`config.mk`:
```
export PLATFORM = ihp-sg13g2
export DESIGN_NAME = gen_tm_multi
export DESIGN_NICKNAME = d
export VERILOG_FILES = /design/src/rtl/gen_tm_multi_pkg.sv /design/src/rtl/gen_tm_ch.sv /design/src/rtl/gen_tm_multi.sv
export SDC_FILE = /design/constraint.sdc
export NUM_CORES = 1
export LEC_CHECK = 0
export ABC_AREA = 0
export BUFFER_PORTS_ARGS = -buffer_cell sg13g2_buf_2
export CAP_MARGIN = 30
export CORE_MARGIN = 35
export CORE_UTILIZATION = 50
export DETAILED_ROUTE_END_ITERATION = 8
export HOLD_SLACK_MARGIN = 0.1
export PLACE_DENSITY = 0.73
export SLEW_MARGIN = 20
export SYNTH_ARGS = -nofsm -noshare
export SYNTH_HDL_FRONTEND = slang
export SYNTH_HIERARCHICAL = 1
export SYNTH_SLANG_ARGS = --single-unit
```
`constraint.sdc`:
```
create_clock -name clk -period 1.4 [get_ports clk]
set_clock_uncertainty 0.15 [all_clocks]
set_input_delay 0.21 -clock clk [delete_from_list [all_inputs] [get_ports clk]]
set_output_delay 0.21 -clock clk [all_outputs]
set_load 0.02 [all_outputs]
```
`src/rtl/gen_tm_multi_pkg.sv`:
```
// Shared definitions for the multi-channel interval generator.
// Mode encodings and the per-channel state type.
package gen_tm_multi_pkg;

    localparam logic MODE_ONESHOT  = 1'b0;
    localparam logic MODE_PERIODIC = 1'b1;

    typedef enum logic [0:0] {
        StIdle,
        StRun
    } ch_state_e;

endpackage

```
`src/rtl/gen_tm_ch.sv`:
```
// One interval-generator channel: a ce-tick down-counter with a registered
// active level and a one-clock expiry pulse, optionally reloading periodically.
module gen_tm_ch
    import gen_tm_multi_pkg::*;
#(
    parameter int unsigned W      = 16,
    parameter int unsigned RETRIG = 1
) (
    input  logic         clk,
    input  logic         rst,
    input  logic         ce,
    input  logic         st,
    input  logic         stop,
    input  logic         mode,
    input  logic [W-1:0] len,
    output logic         tm,
    output logic         done
);

    ch_state_e    state_q, state_d;
    logic [W-1:0] cnt_q, cnt_d;
    logic [W-1:0] len_q, len_d;
    logic         mode_q, mode_d;
    logic         done_q, done_d;
    logic         st_ok;

    always_ff @(posedge clk) begin
        if (rst) begin
            state_q <= StIdle;
            cnt_q   <= '0;
            len_q   <= '0;
            mode_q  <= MODE_ONESHOT;
            done_q  <= 1'b0;
        end else begin
            state_q <= state_d;
            cnt_q   <= cnt_d;
            len_q   <= len_d;
            mode_q  <= mode_d;
            done_q  <= done_d;
        end
    end

    // A zero-length start, or a start while running without retrigger, is treated as absent.
    assign st_ok = st && (len != '0) && ((state_q == StIdle) || (RETRIG != 0));

    always_comb begin
        state_d = state_q;
        cnt_d   = cnt_q;
        len_d   = len_q;
        mode_d  = mode_q;
        done_d  = 1'b0;
        if (stop) begin
            state_d = StIdle;
            cnt_d   = '0;
        end else if (st_ok) begin
            state_d = StRun;
            cnt_d   = len;
            len_d   = len;
            mode_d  = mode;
        end else if (ce && (state_q == StRun)) begin
            if (cnt_q == W'(1)) begin
                done_d = 1'b1;
                if (mode_q == MODE_PERIODIC) begin
                    cnt_d = len_q;
                end else begin
                    state_d = StIdle;
                    cnt_d   = '0;
                end
            end else begin
                cnt_d = cnt_q - W'(1);
            end
        end
    end

    always_comb begin
        tm   = (state_q == StRun);
        done = done_q;
    end

endmodule

```
`src/rtl/gen_tm_multi.sv`:
```
// Multi-channel interval generator: N_CH independent gen_tm_ch instances
// sharing clock, reset and clock enable.
module gen_tm_multi
    import gen_tm_multi_pkg::*;
#(
    parameter int unsigned N_CH   = 4,
    parameter int unsigned W      = 16,
    parameter int unsigned RETRIG = 1
) (
    input  logic              clk,
    input  logic              rst,
    input  logic              ce,
    input  logic [N_CH-1:0]   st,
    input  logic [N_CH-1:0]   stop,
    input  logic [N_CH-1:0]   mode,
    input  logic [N_CH*W-1:0] len,
    output logic [N_CH-1:0]   Tm,
    output logic [N_CH-1:0]   done
);

    for (genvar i = 0; i < N_CH; i++) begin : g_ch
        gen_tm_ch #(
            .W      (W),
            .RETRIG (RETRIG)
        ) u_ch (
            .clk  (clk),
            .rst  (rst),
            .ce   (ce),
            .st   (st[i]),
            .stop (stop[i]),
            .mode (mode[i]),
            .len  (len[i*W +: W]),
            .tm   (Tm[i]),
            .done (done[i])
        );
    end

endmodule

```
==> run_summary.xml, run 1 <==
<?xml version="1.0" encoding="UTF-8"?>
<metrics>
  <group name="global_routing">
    <metric name="globalRoute.totalOverflow" unit="">0</metric>
    <metric name="first_global_vias" unit="">9253</metric>
    <metric name="global_route_wire_length_before_repair" unit="um">59640</metric>
    <metric name="grt_max_degree" unit="">17</metric>
    <metric name="antenna_found_initial" unit="">0</metric>
    <metric name="globalRouteTotalUtil" unit="">0.08507</metric>
  </group>
  <group name="power_and_ir_drop">
    <metric name="peakVddDrop" unit="uV">15920</metric>
    <metric name="swShare" unit="">0.1887</metric>
    <metric name="power.share.sequential" unit="">0.478</metric>
    <metric name="p_int" unit="uW">9676</metric>
    <metric name="netsw" unit="uW">2251</metric>
    <metric name="power.static_leakage" unit="uW">0.5907</metric>
    <metric name="p_comb_frac" unit="">0.114</metric>
    <metric name="clock_power_share" unit="">0.408</metric>
    <metric name="pwr_density_cell" unit="nW/um2">544.2</metric>
    <metric name="power" unit="uW">11930</metric>
  </group>
  <group name="worst_setup_path">
    <metric name="crit_path_end_kind" unit="">flip-flop</metric>
    <metric name="timing.reg2reg.worst_path_depth" unit="">7</metric>
    <metric name="worstSetupStartpointType" unit="">flip-flop</metric>
    <metric name="r2r_end" unit="">g_ch[1].u_ch/cnt_q[6]$_SDFFE_PP0P_</metric>
    <metric name="worst_path_largest_cell_delay" unit="ns">0.22</metric>
    <metric name="worst_r2r_startpoint" unit="">g_ch[1].u_ch/cnt_q[2]$_SDFFE_PP0P_</metric>
    <metric name="crit_path_frequent_cell" unit="">sg13g2_nor4_2</metric>
    <metric name="rrSetupSlack" unit="ns">-0.05</metric>
    <metric name="crit_path_top_delay_cell" unit="">sg13g2_nand3_1</metric>
    <metric name="timing.critical_path.fanout_max" unit="">3</metric>
    <metric name="path_class" unit="">flip-flop to flip-flop</metric>
    <metric name="timing.critical_path.arrival" unit="ns">1.54</metric>
    <metric name="crit_path_cell_trace" unit="">nor4_2, nand3_1, buf_1, nor4_2, buf_2, a221oi_1, a21oi_1</metric>
    <metric name="worstPathRequired" unit="ns">1.49</metric>
  </group>
  <group name="floorplan">
    <metric name="start_util" unit="">0.5199</metric>
    <metric name="die_y" unit="um">242.6</metric>
    <metric name="io_pins" unit="">87</metric>
    <metric name="dieArea" unit="um2">58870</metric>
    <metric name="number_of_placement_rows" unit="">44</metric>
    <metric name="die_x" unit="um">242.6</metric>
    <metric name="placeableCoreArea" unit="um2">28660</metric>
    <metric name="nWellTaps" unit="">0</metric>
  </group>
  <group name="clock_tree">
    <metric name="tritoncts_num_sinks" unit="">140</metric>
    <metric name="clk-insertion-delay-late" unit="ns">0.37</metric>
    <metric name="tritoncts" unit="">built</metric>
    <metric name="max-clock-path-buffers" unit="">3</metric>
    <metric name="cts.htree.levels" unit="">5</metric>
    <metric name="cts-buffers-inserted" unit="">49</metric>
    <metric name="cts.root.buffer_cell" unit="">sg13g2_buf_8</metric>
    <metric name="clk_pin_slew_worst_paths" unit="ns">0.03</metric>
  </group>
  <group name="cells_and_area">
    <metric name="nets" unit="">1650</metric>
    <metric name="n_antenna_cell" unit="">0</metric>
    <metric name="stdcell_area" unit="um2">21920</metric>
    <metric name="post_route_cells_drive_above_1_share" unit="">0.1815</metric>
    <metric name="layout.filler_cells" unit="">1216</metric>
    <metric name="areaGrowthSynthToFinish" unit="%">47.08</metric>
  </group>
  <group name="synthesis">
    <metric name="synthesis.instances" unit="">984</metric>
    <metric name="ys_top_cells_by_area" unit="">sg13g2_dfrbpq_1 46%, sg13g2_nand2_1 7.4%, sg13g2_a21oi_1 6.1%</metric>
    <metric name="synth_seq_cells" unit="">140</metric>
    <metric name="synthDominantAreaCellType" unit="">sg13g2_dfrbpq_1</metric>
    <metric name="synthesis.yosys.warnings" unit="">7</metric>
    <metric name="synth_area" unit="um2">14900</metric>
    <metric name="postSynthAreaPerCell" unit="um2">15.14</metric>
    <metric name="top_flip_flop_cell_by_instance_count_after_synthesis" unit="">sg13g2_dfrbpq_1</metric>
    <metric name="synth_cell_types" unit="">33</metric>
    <metric name="share_of_synthesized_area_occupied_by_flip_flops_and_latches" unit="">0.4603</metric>
    <metric name="synth_most_common_cell" unit="">sg13g2_nand2_1</metric>
    <metric name="synthTopCellsByCount" unit="">151 x sg13g2_nand2_1, 140 x sg13g2_dfrbpq_1, 101 x sg13g2_a21oi_1</metric>
    <metric name="netlist.area_leader.share" unit="">0.4603</metric>
  </group>
  <group name="placement">
    <metric name="detailed_place_hpwl" unit="um">28650</metric>
    <metric name="worst_slack_at_placement" unit="ns">-0.2112</metric>
    <metric name="dpl_cell_area" unit="um2">18300</metric>
    <metric name="gp_congestion" unit="">0.5089</metric>
    <metric name="io_buffer_count" unit="">86</metric>
  </group>
  <group name="sta">
    <metric name="clock.fmax" unit="GHz">0.6888</metric>
    <metric name="min_period_over_period" unit="">1.037</metric>
    <metric name="drv_fanout" unit="">1</metric>
    <metric name="timing.max_slew.rel_slack" unit="">0.8575</metric>
    <metric name="slew_viol_final" unit="">0</metric>
    <metric name="final_critical_path_setup_slack" unit="ns">-0.05183</metric>
    <metric name="tightestPinTransition" unit="ns">0.3573</metric>
    <metric name="finalHoldViolCount" unit="">0</metric>
    <metric name="finalSetupViolCount" unit="">28</metric>
    <metric name="min_period" unit="ns">1.452</metric>
    <metric name="unrepaired_setup_endpoints_after_global_routing" unit="">true</metric>
  </group>
  <group name="route">
    <metric name="num_vias" unit="">9551</metric>
    <metric name="drcViolationCount" unit="">0</metric>
    <metric name="detailedRoute.firstIterationViolations" unit="">664</metric>
    <metric name="post_drt_wl_per_cell" unit="um">24.85</metric>
    <metric name="postRouteAntennaNets" unit="">0</metric>
    <metric name="viasPerCell" unit="">6.041</metric>
    <metric name="drt_wl_total" unit="um">39290</metric>
    <metric name="dr.pass1.iters" unit="">5</metric>
  </group>
  <group name="flow_run">
    <metric name="max_cap_viol_count" unit="">0</metric>
  </group>
  <group name="hold_path">
    <metric name="hold_path_startpoint" unit="">len[7]</metric>
    <metric name="hold-path-endpoint" unit="">g_ch[0].u_ch/len_q[7]$_SDFFE_PP0P_</metric>
    <metric name="holdPathStages" unit="">4</metric>
    <metric name="worstHoldPathType" unit="">input port to flip-flop</metric>
  </group>
  <group name="run_status">
    <metric name="result_of_the_run" unit="">finished with violations</metric>
    <metric name="violations_in_the_final_reports" unit="">fanout limit, setup timing</metric>
  </group>
</metrics>
per-stage QoR:
step	setup TNS (ns)	utilization	hold slack (ns)	cells
floorplan	-0.004553	-	0.1234	1120
global placement	-4.163	0.6386	0.1377	1408
detailed placement	-8.339	0.6386	0.1375	1408
CTS	-0.001667	0.7428	0.1365	1560
global route	-2.496	0.7648	0.1359	1581
finish	-0.5885	0.7648	0.1407	1581
placed cells by master (no fill, tap or decap), types with 8 or more instances in the layout:
cell type,netlist,routed
sg13g2_a21oi_1,101,87
sg13g2_a21oi_2,1,15
sg13g2_a221oi_1,33,33
sg13g2_a22oi_1,28,28
sg13g2_and2_1,35,34
sg13g2_and3_1,18,15
sg13g2_buf_1,45,226
sg13g2_buf_16,0,16
sg13g2_buf_2,11,129
sg13g2_buf_4,4,14
sg13g2_buf_8,2,48
sg13g2_dfrbpq_1,140,132
sg13g2_dfrbpq_2,0,8
sg13g2_dlygate4sd3_1,0,77
sg13g2_inv_1,35,47
sg13g2_mux2_1,20,20
sg13g2_nand2_1,151,140
sg13g2_nand2_2,3,14
sg13g2_nand2b_1,16,16
sg13g2_nand3_1,37,37
sg13g2_nand3b_1,8,8
sg13g2_nand4_1,29,29
sg13g2_nor2_1,37,35
sg13g2_nor2b_1,22,20
sg13g2_nor3_1,30,20
sg13g2_nor3_2,4,14
sg13g2_nor4_1,39,27
sg13g2_nor4_2,8,20
sg13g2_o21ai_1,90,90
sg13g2_or2_1,9,9
sg13g2_tiehi,4,140
power by group through the flow:
stage	clock [uW]	combinational, uW	sequential, uW
2_1_floorplan	0	609	5720
3_3_place_gp	0	1020	5730
3_5_place_dp	0	1040	5730
4_1_cts	4900	1200	5690
5_1_grt	5100	1470	5710
6_report	4870	1360	5700
critical path, delay by kind of cell, from the launching register on:
family / cells / cell delay [ns]
and+or+nand+nor: 3 / 0.54
AOI/OAI and AO/OA: 2 / 0.18
DFF: 1 / 0.18
buffers and inverters: 2 / 0.26
repair_timing:
action,CTS,global route
resized for setup,10,90
hold buffers,78,0
pin swaps,10,85
setup buffers,13,26
endpoints found under the setup margin,29,98
hold endpoints to repair,138,0
how the worst max path moves through the flow:
stage | from | end | cells past startpoint
after CTS | g_ch[2].u_ch/cnt_q[2]$_SDFFE_PP0P_ | g_ch[2].u_ch/cnt_q[14]$_SDFFE_PP0P_ | 7
after global routing | g_ch[2].u_ch/cnt_q[3]$_SDFFE_PP0P_ | g_ch[2].u_ch/cnt_q[3]$_SDFFE_PP0P_ | 7
after global placement | len[51] | g_ch[3].u_ch/cnt_q[0]$_SDFFE_PP0P_ | 8
after floorplan | g_ch[0].u_ch/cnt_q[3]$_SDFFE_PP0P_ | g_ch[0].u_ch/cnt_q[9]$_SDFFE_PP0P_ | 6
final | g_ch[1].u_ch/cnt_q[2]$_SDFFE_PP0P_ | g_ch[1].u_ch/cnt_q[6]$_SDFFE_PP0P_ | 7
after detailed placement | len[58] | g_ch[3].u_ch/cnt_q[0]$_SDFFE_PP0P_ | 8
kinds of logic (layout without fill, tap and decap cells):
group	after synthesis	after routing	share of synthesized area
and+or+nand+nor	459	459	0.2851
buffers and inverters	97	558	0.04846
xor gates and xnor gates	6	6	0.005845
AOI/OAI and AO/OA	258	258	0.1741
other	4	140	0.001948
muxes	20	20	0.02435
DFF	140	140	0.4603
per-layer routing:
layer | share of wire | routed length [um] | vias up | track usage
Metal5 | 0.0015 | 59 | - | 0
Metal4 | 0.070 | 2761 | 16 | 0.003815
Metal3 | 0.42 | 16510 | 516 | 0.1299
Metal2 | 0.51 | 19950 | 4296 | 0.2158
Metal1 | - | - | 4723 | -
state kept, by name, summed over array words and instances, names as in the netlist:
register	flops
g_ch.u_ch/mode_q	4
g_ch.u_ch/tm	4
g_ch.u_ch/done	4
g_ch.u_ch/len_q	64
g_ch.u_ch/cnt_q	64
final cells by class:
class,count,area (um2),share of cell area
repair buffers,462,4639,0.2117
inverters,35,190.5,0.008692
clock buffers,49,1504,0.06863
multi-input cells,743,7630,0.3481
clock inverters,12,65.32,0.002980
tie cells,140,1016,0.04636
flip-flops and latches,140,6873,0.3136
Note: power is estimated with default switching activity, not from simulation.
==> inputs of run 2 (changes only) <==
--- a/config.mk
+++ b/config.mk
@@ -13,6 +13,7 @@
 export DETAILED_ROUTE_END_ITERATION = 8
 export HOLD_SLACK_MARGIN = 0.1
 export PLACE_DENSITY = 0.73
+export RECOVER_POWER = 25
 export SLEW_MARGIN = 20
 export SYNTH_ARGS = -nofsm -noshare
 export SYNTH_HDL_FRONTEND = slang
==> run_summary.xml, run 2 (synthesized netlist as in run 1, its figures left out) <==
<?xml version="1.0" encoding="UTF-8"?>
<metrics>
  <group name="run_status">
    <metric name="result_of_the_run" unit="">finished with violations</metric>
    <metric name="violations_in_the_final_reports" unit="">fanout limit, setup timing</metric>
  </group>
  <group name="global_routing">
    <metric name="grt_max_degree" unit="">17</metric>
    <metric name="first_global_vias" unit="">9253</metric>
    <metric name="antenna_found_initial" unit="">0</metric>
    <metric name="globalRouteTotalUtil" unit="">0.08507</metric>
    <metric name="globalRoute.totalOverflow" unit="">0</metric>
    <metric name="global_route_wire_length_before_repair" unit="um">59640</metric>
  </group>
  <group name="route">
    <metric name="viasPerCell" unit="">5.991</metric>
    <metric name="dr.pass1.iters" unit="">5</metric>
    <metric name="detailedRoute.firstIterationViolations" unit="">647</metric>
    <metric name="drt_wl_total" unit="um">39240</metric>
    <metric name="drcViolationCount" unit="">0</metric>
    <metric name="postRouteAntennaNets" unit="">0</metric>
    <metric name="num_vias" unit="">9472</metric>
    <metric name="post_drt_wl_per_cell" unit="um">24.82</metric>
  </group>
  <group name="power_and_ir_drop">
    <metric name="netsw" unit="uW">2253</metric>
    <metric name="power.share.sequential" unit="">0.478</metric>
    <metric name="p_int" unit="uW">9673</metric>
    <metric name="power" unit="uW">11930</metric>
    <metric name="swShare" unit="">0.1889</metric>
    <metric name="p_comb_frac" unit="">0.113</metric>
    <metric name="peakVddDrop" unit="uV">15930</metric>
    <metric name="power.static_leakage" unit="uW">0.5906</metric>
    <metric name="clock_power_share" unit="">0.409</metric>
    <metric name="pwr_density_cell" unit="nW/um2">545.0</metric>
  </group>
  <group name="flow_run">
    <metric name="max_cap_viol_count" unit="">0</metric>
  </group>
  <group name="sta">
    <metric name="min_period" unit="ns">1.475</metric>
    <metric name="tightestPinTransition" unit="ns">0.3776</metric>
    <metric name="timing.max_slew.rel_slack" unit="">0.8494</metric>
    <metric name="timing.setup.tns" unit="ns">-0.7615</metric>
    <metric name="clock.fmax" unit="GHz">0.6781</metric>
    <metric name="unrepaired_setup_endpoints_after_global_routing" unit="">true</metric>
    <metric name="final_critical_path_setup_slack" unit="ns">-0.07480</metric>
    <metric name="finalHoldViolCount" unit="">0</metric>
    <metric name="finalSetupViolCount" unit="">30</metric>
    <metric name="slew_viol_final" unit="">0</metric>
    <metric name="min_period_over_period" unit="">1.053</metric>
    <metric name="drv_fanout" unit="">1</metric>
  </group>
  <group name="worst_setup_path">
    <metric name="worstSetupPathDepth" unit="">7</metric>
    <metric name="critical-path-top-delay-family" unit="">simple AND/OR/NAND/NOR gates</metric>
    <metric name="path_class" unit="">flip-flop to flip-flop</metric>
    <metric name="timing.critical_path.fanout_max" unit="">5</metric>
    <metric name="crit_path_end_kind" unit="">flip-flop</metric>
    <metric name="crit_path_top_delay_cell" unit="">sg13g2_nand3_1</metric>
    <metric name="worstSetupStartpointType" unit="">flip-flop</metric>
    <metric name="timing.critical_path.arrival" unit="ns">1.56</metric>
    <metric name="crit_path_frequent_cell" unit="">sg13g2_nand3_1</metric>
    <metric name="worstPathRequired" unit="ns">1.49</metric>
    <metric name="timing.reg2reg.worst_path_depth" unit="">7</metric>
    <metric name="worst_r2r_startpoint" unit="">g_ch[1].u_ch/cnt_q[2]$_SDFFE_PP0P_</metric>
    <metric name="crit_path_cell_trace" unit="">nor4_2, nand3_1, buf_2, nor3_2, buf_8, nand3_1, a21oi_1</metric>
    <metric name="critical_path.n_buffers_inverters" unit="">2</metric>
    <metric name="setup.worst_path.start" unit="">g_ch[1].u_ch/cnt_q[2]$_SDFFE_PP0P_</metric>
    <metric name="worst_path_largest_cell_delay" unit="ns">0.23</metric>
  </group>
  <group name="clock_tree">
    <metric name="clk-insertion-delay-late" unit="ns">0.37</metric>
    <metric name="tritoncts" unit="">built</metric>
    <metric name="max-clock-path-buffers" unit="">3</metric>
    <metric name="cts.root.buffer_cell" unit="">sg13g2_buf_8</metric>
    <metric name="tritoncts_num_sinks" unit="">140</metric>
    <metric name="cts.htree.levels" unit="">5</metric>
    <metric name="cts-buffers-inserted" unit="">49</metric>
    <metric name="clk_pin_slew_worst_paths" unit="ns">0.03</metric>
  </group>
  <group name="cells_and_area">
    <metric name="post_route_cells_drive_above_1_share" unit="">0.1739</metric>
    <metric name="stdcell_area" unit="um2">21890</metric>
    <metric name="areaGrowthSynthToFinish" unit="%">46.86</metric>
    <metric name="layout.cells.most_common_list" unit="">238 x sg13g2_buf_1, 140 x sg13g2_nand2_1, 140 x sg13g2_tiehi, 132 x sg13g2_dfrbpq_1, 119 x sg13g2_buf_2</metric>
    <metric name="n_antenna_cell" unit="">0</metric>
    <metric name="layout.filler_cells" unit="">1225</metric>
    <metric name="nets" unit="">1650</metric>
    <metric name="seqCellArea" unit="um2">6873</metric>
    <metric name="final_common_cell" unit="">sg13g2_buf_1</metric>
    <metric name="multi_input_comb_area" unit="um2">7630</metric>
    <metric name="reg.largest.list" unit="">g_ch.u_ch/cnt_q x64, g_ch.u_ch/len_q x64</metric>
    <metric name="finalNonFillerCells" unit="">1581</metric>
  </group>
  <group name="floorplan">
    <metric name="nWellTaps" unit="">0</metric>
    <metric name="io_pins" unit="">87</metric>
    <metric name="number_of_placement_rows" unit="">44</metric>
    <metric name="placeableCoreArea" unit="um2">28660</metric>
    <metric name="die_y" unit="um">242.6</metric>
    <metric name="start_util" unit="">0.5199</metric>
    <metric name="die_x" unit="um">242.6</metric>
    <metric name="dieArea" unit="um2">58870</metric>
  </group>
  <group name="hold_path">
    <metric name="worstHoldPathType" unit="">input port to flip-flop</metric>
    <metric name="hold_path_startpoint" unit="">len[7]</metric>
    <metric name="holdPathStages" unit="">4</metric>
  </group>
  <group name="placement">
    <metric name="gp_congestion" unit="">0.5089</metric>
    <metric name="detailed_place_hpwl" unit="um">28650</metric>
    <metric name="io_buffer_count" unit="">86</metric>
    <metric name="worst_slack_at_placement" unit="ns">-0.2112</metric>
    <metric name="post-place-cells" unit="">1408</metric>
    <metric name="dpl_cell_area" unit="um2">18300</metric>
  </group>
</metrics>
-- run 2: changes by cell type in the layout (fill, tap and decap cells not counted) --
cell,before,now
sg13g2_buf_1,226,238
sg13g2_buf_2,129,119
sg13g2_buf_4,14,12
-- run 2: metrics by stage --
step / hold WS (ns) / util
final: 0.1402 / 0.7636
after global routing: 0.1359 / 0.7636
after CTS: 0.1365 / 0.7428
after detailed placement: 0.1375 / 0.6386
after global placement: 0.1377 / 0.6386
after floorplan: 0.1234 / -
-- run 2: cell type report --
| cell class | instances | share of cell area |
|---|---|---|
| Clock buffer | 49 | 0.06873 |
| Sequential cell | 140 | 0.3140 |
| Tie cell | 140 | 0.04643 |
| Multi-Input combinational cell | 743 | 0.3486 |
| Inverter | 35 | 0.008705 |
| Clock inverter | 12 | 0.002985 |
| Timing Repair Buffer | 462 | 0.2105 |
-- run 2: path summary, 6_finish.rpt --
kind | to | slack (ns)
setup / recovery | g_ch[1].u_ch/cnt_q[14]$_SDFFE_PP0P_ | -0.07
hold / removal | g_ch[0].u_ch/cnt_q[7]$_SDFFE_PP0P_ | 0.14
setup reg to reg | g_ch[1].u_ch/cnt_q[14]$_SDFFE_PP0P_ | -0.07
hold reg to reg | g_ch[0].u_ch/len_q[13]$_SDFFE_PP0P_ | 0.14
-- run 2: worst min-delay path, stage by stage --
cell and delay [ns]:
sg13g2_dlygate4sd2_1 0.19, sg13g2_buf_1 0.09, sg13g2_o21ai_1 0.07, sg13g2_a21oi_1 0.04
-- run 2: what timing repair did --
action	in CTS	in global routing
setup buffers	13	26
pin swaps	10	85
endpoints found under the hold margin	138	0
gates resized for setup	10	90
hold buffers	78	0
endpoints found under the setup margin	29	98
-- run 2: per-layer routing --
metal   vias to the layer above  wire (um)  track usage
Metal1                     4721          -            -
Metal2                     4264      19860       0.2158
Metal3                      481      16510       0.1299
Metal4                        6       2849     0.003815
Metal5                        -         21            0
-- run 2: power by group through the flow --
| stage | Sequential, uW | Combinational [uW] | Clock (uW) |
|---|---|---|---|
| detailed placement | 5730 | 1040 | 0 |
| global placement | 5730 | 1020 | 0 |
| CTS | 5690 | 1200 | 4900 |
| global route | 5710 | 1460 | 5100 |
| floorplan | 5720 | 609 | 0 |
| finish | 5700 | 1350 | 4870 |
==> inputs of run 3 (changes only) <==
--- a/config.mk
+++ b/config.mk
@@ -14,6 +14,7 @@
 export HOLD_SLACK_MARGIN = 0.1
 export PLACE_DENSITY = 0.73
 export RECOVER_POWER = 25
+export SKIP_LAST_GASP = 1
 export SLEW_MARGIN = 20
 export SYNTH_ARGS = -nofsm -noshare
 export SYNTH_HDL_FRONTEND = slang
==> run_summary.xml, run 3 (synthesized netlist as in run 1, its figures left out) <==
<?xml version="1.0" encoding="UTF-8"?>
<metrics>
  <group name="route">
    <metric name="drt_wl_total" unit="um">39150</metric>
    <metric name="drcViolationCount" unit="">0</metric>
    <metric name="num_vias" unit="">9486</metric>
    <metric name="post_drt_wl_per_cell" unit="um">24.76</metric>
    <metric name="postRouteAntennaNets" unit="">0</metric>
    <metric name="dr.pass1.iters" unit="">4</metric>
    <metric name="detailedRoute.firstIterationViolations" unit="">670</metric>
    <metric name="viasPerCell" unit="">6.000</metric>
  </group>
  <group name="flow_run">
    <metric name="max_cap_viol_count" unit="">0</metric>
  </group>
  <group name="clock_tree">
    <metric name="cts.htree.levels" unit="">5</metric>
    <metric name="cts-buffers-inserted" unit="">49</metric>
    <metric name="clk_pin_slew_worst_paths" unit="ns">0.02</metric>
    <metric name="tritoncts_num_sinks" unit="">140</metric>
    <metric name="cts.root.buffer_cell" unit="">sg13g2_buf_8</metric>
    <metric name="clk-insertion-delay-late" unit="ns">0.37</metric>
    <metric name="max-clock-path-buffers" unit="">3</metric>
    <metric name="tritoncts" unit="">built</metric>
  </group>
  <group name="power_and_ir_drop">
    <metric name="swShare" unit="">0.1885</metric>
    <metric name="p_int" unit="uW">9665</metric>
    <metric name="p_comb_frac" unit="">0.113</metric>
    <metric name="clock_power_share" unit="">0.409</metric>
    <metric name="pwr_density_cell" unit="nW/um2">544.9</metric>
    <metric name="power.static_leakage" unit="uW">0.5902</metric>
    <metric name="power.share.sequential" unit="">0.479</metric>
    <metric name="netsw" unit="uW">2246</metric>
    <metric name="peakVddDrop" unit="uV">15930</metric>
  </group>
  <group name="sta">
    <metric name="timing.max_slew.rel_slack" unit="">0.8615</metric>
    <metric name="finalSetupViolCount" unit="">25</metric>
    <metric name="tightestPinTransition" unit="ns">0.3472</metric>
    <metric name="min_period_over_period" unit="">1.032</metric>
    <metric name="final_critical_path_setup_slack" unit="ns">-0.04521</metric>
    <metric name="finalHoldWorstSlack" unit="ns">0.1445</metric>
    <metric name="clock.fmax" unit="GHz">0.6919</metric>
    <metric name="unrepaired_setup_endpoints_after_global_routing" unit="">true</metric>
    <metric name="min_period" unit="ns">1.445</metric>
    <metric name="finalHoldViolCount" unit="">0</metric>
    <metric name="slew_viol_final" unit="">0</metric>
    <metric name="drv_fanout" unit="">1</metric>
  </group>
  <group name="cells_and_area">
    <metric name="layout.cells.most_common_list" unit="">239 x sg13g2_buf_1, 140 x sg13g2_nand2_1, 140 x sg13g2_tiehi, 133 x sg13g2_dfrbpq_1, 120 x sg13g2_buf_2</metric>
    <metric name="reg.largest.list" unit="">g_ch.u_ch/cnt_q x64, g_ch.u_ch/len_q x64</metric>
    <metric name="n_antenna_cell" unit="">0</metric>
    <metric name="nets" unit="">1650</metric>
    <metric name="final_common_cell" unit="">sg13g2_buf_1</metric>
    <metric name="areaGrowthSynthToFinish" unit="%">46.68</metric>
    <metric name="post_route_cells_drive_above_1_share" unit="">0.1720</metric>
  </group>
  <group name="floorplan">
    <metric name="die_x" unit="um">242.6</metric>
    <metric name="placeableCoreArea" unit="um2">28660</metric>
    <metric name="io_pins" unit="">87</metric>
    <metric name="dieArea" unit="um2">58870</metric>
    <metric name="start_util" unit="">0.5199</metric>
    <metric name="number_of_placement_rows" unit="">44</metric>
    <metric name="die_y" unit="um">242.6</metric>
    <metric name="nWellTaps" unit="">0</metric>
  </group>
  <group name="worst_setup_path">
    <metric name="timing.reg2reg.worst_path_depth" unit="">7</metric>
    <metric name="r2r_end" unit="">g_ch[2].u_ch/cnt_q[3]$_SDFFE_PP0P_</metric>
    <metric name="worstPathRequired" unit="ns">1.48</metric>
    <metric name="timing.critical_path.fanout_max" unit="">5</metric>
    <metric name="path_class" unit="">flip-flop to flip-flop</metric>
    <metric name="setup.worst_path.start" unit="">g_ch[2].u_ch/cnt_q[3]$_SDFFE_PP0P_</metric>
    <metric name="rrSetupSlack" unit="ns">-0.05</metric>
    <metric name="timing.critical_path.arrival" unit="ns">1.53</metric>
    <metric name="worstSetupStartpointType" unit="">flip-flop</metric>
    <metric name="crit_path_end_kind" unit="">flip-flop</metric>
    <metric name="worst_r2r_startpoint" unit="">g_ch[2].u_ch/cnt_q[3]$_SDFFE_PP0P_</metric>
  </group>
  <group name="global_routing">
    <metric name="antenna_found_initial" unit="">0</metric>
    <metric name="globalRoute.totalOverflow" unit="">0</metric>
    <metric name="globalRouteTotalUtil" unit="">0.08509</metric>
    <metric name="first_global_vias" unit="">9255</metric>
    <metric name="global_route_wire_length_before_repair" unit="um">59660</metric>
    <metric name="grt_max_degree" unit="">17</metric>
  </group>
  <group name="hold_path">
    <metric name="worstHoldPathType" unit="">flip-flop to flip-flop</metric>
    <metric name="hold_path_startpoint" unit="">g_ch[2].u_ch/len_q[15]$_SDFFE_PP0P_</metric>
    <metric name="holdPathStages" unit="">2</metric>
    <metric name="hold-path-endpoint" unit="">g_ch[2].u_ch/len_q[15]$_SDFFE_PP0P_</metric>
  </group>
  <group name="placement">
    <metric name="gp_congestion" unit="">0.5089</metric>
    <metric name="worst_slack_at_placement" unit="ns">-0.2112</metric>
    <metric name="detailed_place_hpwl" unit="um">28650</metric>
    <metric name="io_buffer_count" unit="">86</metric>
  </group>
  <group name="run_status">
    <metric name="violations_in_the_final_reports" unit="">fanout limit, setup timing</metric>
    <metric name="result_of_the_run" unit="">finished with violations</metric>
  </group>
</metrics>
==> run 3: cell count changes in the layout (fill, tap and decap cells not counted) <==
| cell | before | now |
|---|---|---|
| sg13g2_buf_4 | 12 | 11 |
| sg13g2_buf_1 | 238 | 239 |
| sg13g2_buf_8 | 48 | 47 |
| sg13g2_nor2b_2 | 2 | 1 |
| sg13g2_buf_2 | 119 | 120 |
| sg13g2_dfrbpq_2 | 8 | 7 |
| sg13g2_nor2b_1 | 20 | 21 |
| sg13g2_dfrbpq_1 | 132 | 133 |
==> run 3: area by class of cell <==
cell class / count / area [um2]
Clock buffer: 49 / 1504
Clock inverter: 12 / 65.32
Fill cell: 1235 / 6802
Inverter: 35 / 190.5
Multi-Input combinational cell: 743 / 7626
Sequential cell: 140 / 6871
Tie cell: 140 / 1016
Timing Repair Buffer: 462 / 4585
==> run 3: per-stage QoR <==
| step | instances | TNS [ns] | cell area [um2] | total power [uW] | utilization |
|---|---|---|---|---|---|
| floorplan | 1120 | -0.004553 | 15890 | 6325 | - |
| global placement | 1408 | -4.163 | 18300 | 6751 | 0.6386 |
| detailed placement | 1408 | -8.339 | 18300 | 6775 | 0.6386 |
| CTS | 1560 | -0.05874 | 21270 | 11790 | 0.7420 |
| global route | 1581 | -2.543 | 21860 | 12270 | 0.7627 |
| finish | 1581 | -0.3410 | 21860 | 11910 | 0.7627 |
==> run 3: worst max-delay path: stages, from the launching register on <==
cell and delay [ns]:
sg13g2_dfrbpq_1 0.18, sg13g2_nor4_2 0.22, sg13g2_nand3_1 0.19, sg13g2_buf_2 0.13
sg13g2_nor3_2 0.12, sg13g2_buf_2 0.14, sg13g2_a22oi_1 0.08, sg13g2_o21ai_1 0.10
==> run 3: how the worst max path moves through the flow <==
stage | to | cells after the start | slack, ns
3_3_place_gp | g_ch[3].u_ch/cnt_q[0]$_SDFFE_PP0P_ | 8 | -0.13
3_5_place_dp | g_ch[3].u_ch/cnt_q[0]$_SDFFE_PP0P_ | 8 | -0.21
6_report | g_ch[2].u_ch/cnt_q[3]$_SDFFE_PP0P_ | 7 | -0.05
4_1_cts | g_ch[3].u_ch/cnt_q[0]$_SDFFE_PP0P_ | 6 | -0.05
2_1_floorplan | g_ch[0].u_ch/cnt_q[9]$_SDFFE_PP0P_ | 6 | -0.005
5_1_grt | g_ch[2].u_ch/cnt_q[3]$_SDFFE_PP0P_ | 7 | -0.11
==> run 3: per-layer routing <==
metal	routed length [um]	share of wire	global-route usage
Metal5	38	0.00097	0
Metal4	2621	0.067	0.003815
Metal3	16540	0.42	0.1299
Metal2	19950	0.51	0.2158
==> run 3: power groups by stage <==
| stage | Sequential, uW | Combinational [uW] | Clock (uW) |
|---|---|---|---|
| after CTS | 5690 | 1200 | 4900 |
| after global routing | 5710 | 1460 | 5100 |
| after global placement | 5730 | 1020 | 0 |
| final | 5700 | 1340 | 4870 |
| after floorplan | 5720 | 609 | 0 |
| after detailed placement | 5730 | 1040 | 0 |
==> run 3: repair_timing <==
| action | CTS | global route |
|---|---|---|
| setup endpoints to repair | 29 | 98 |
| hold buffers | 78 | 0 |
| gates resized for setup | 7 | 88 |
| setup buffers | 13 | 26 |
| pin swaps | 10 | 77 |
| hold endpoints to repair | 138 | 0 |
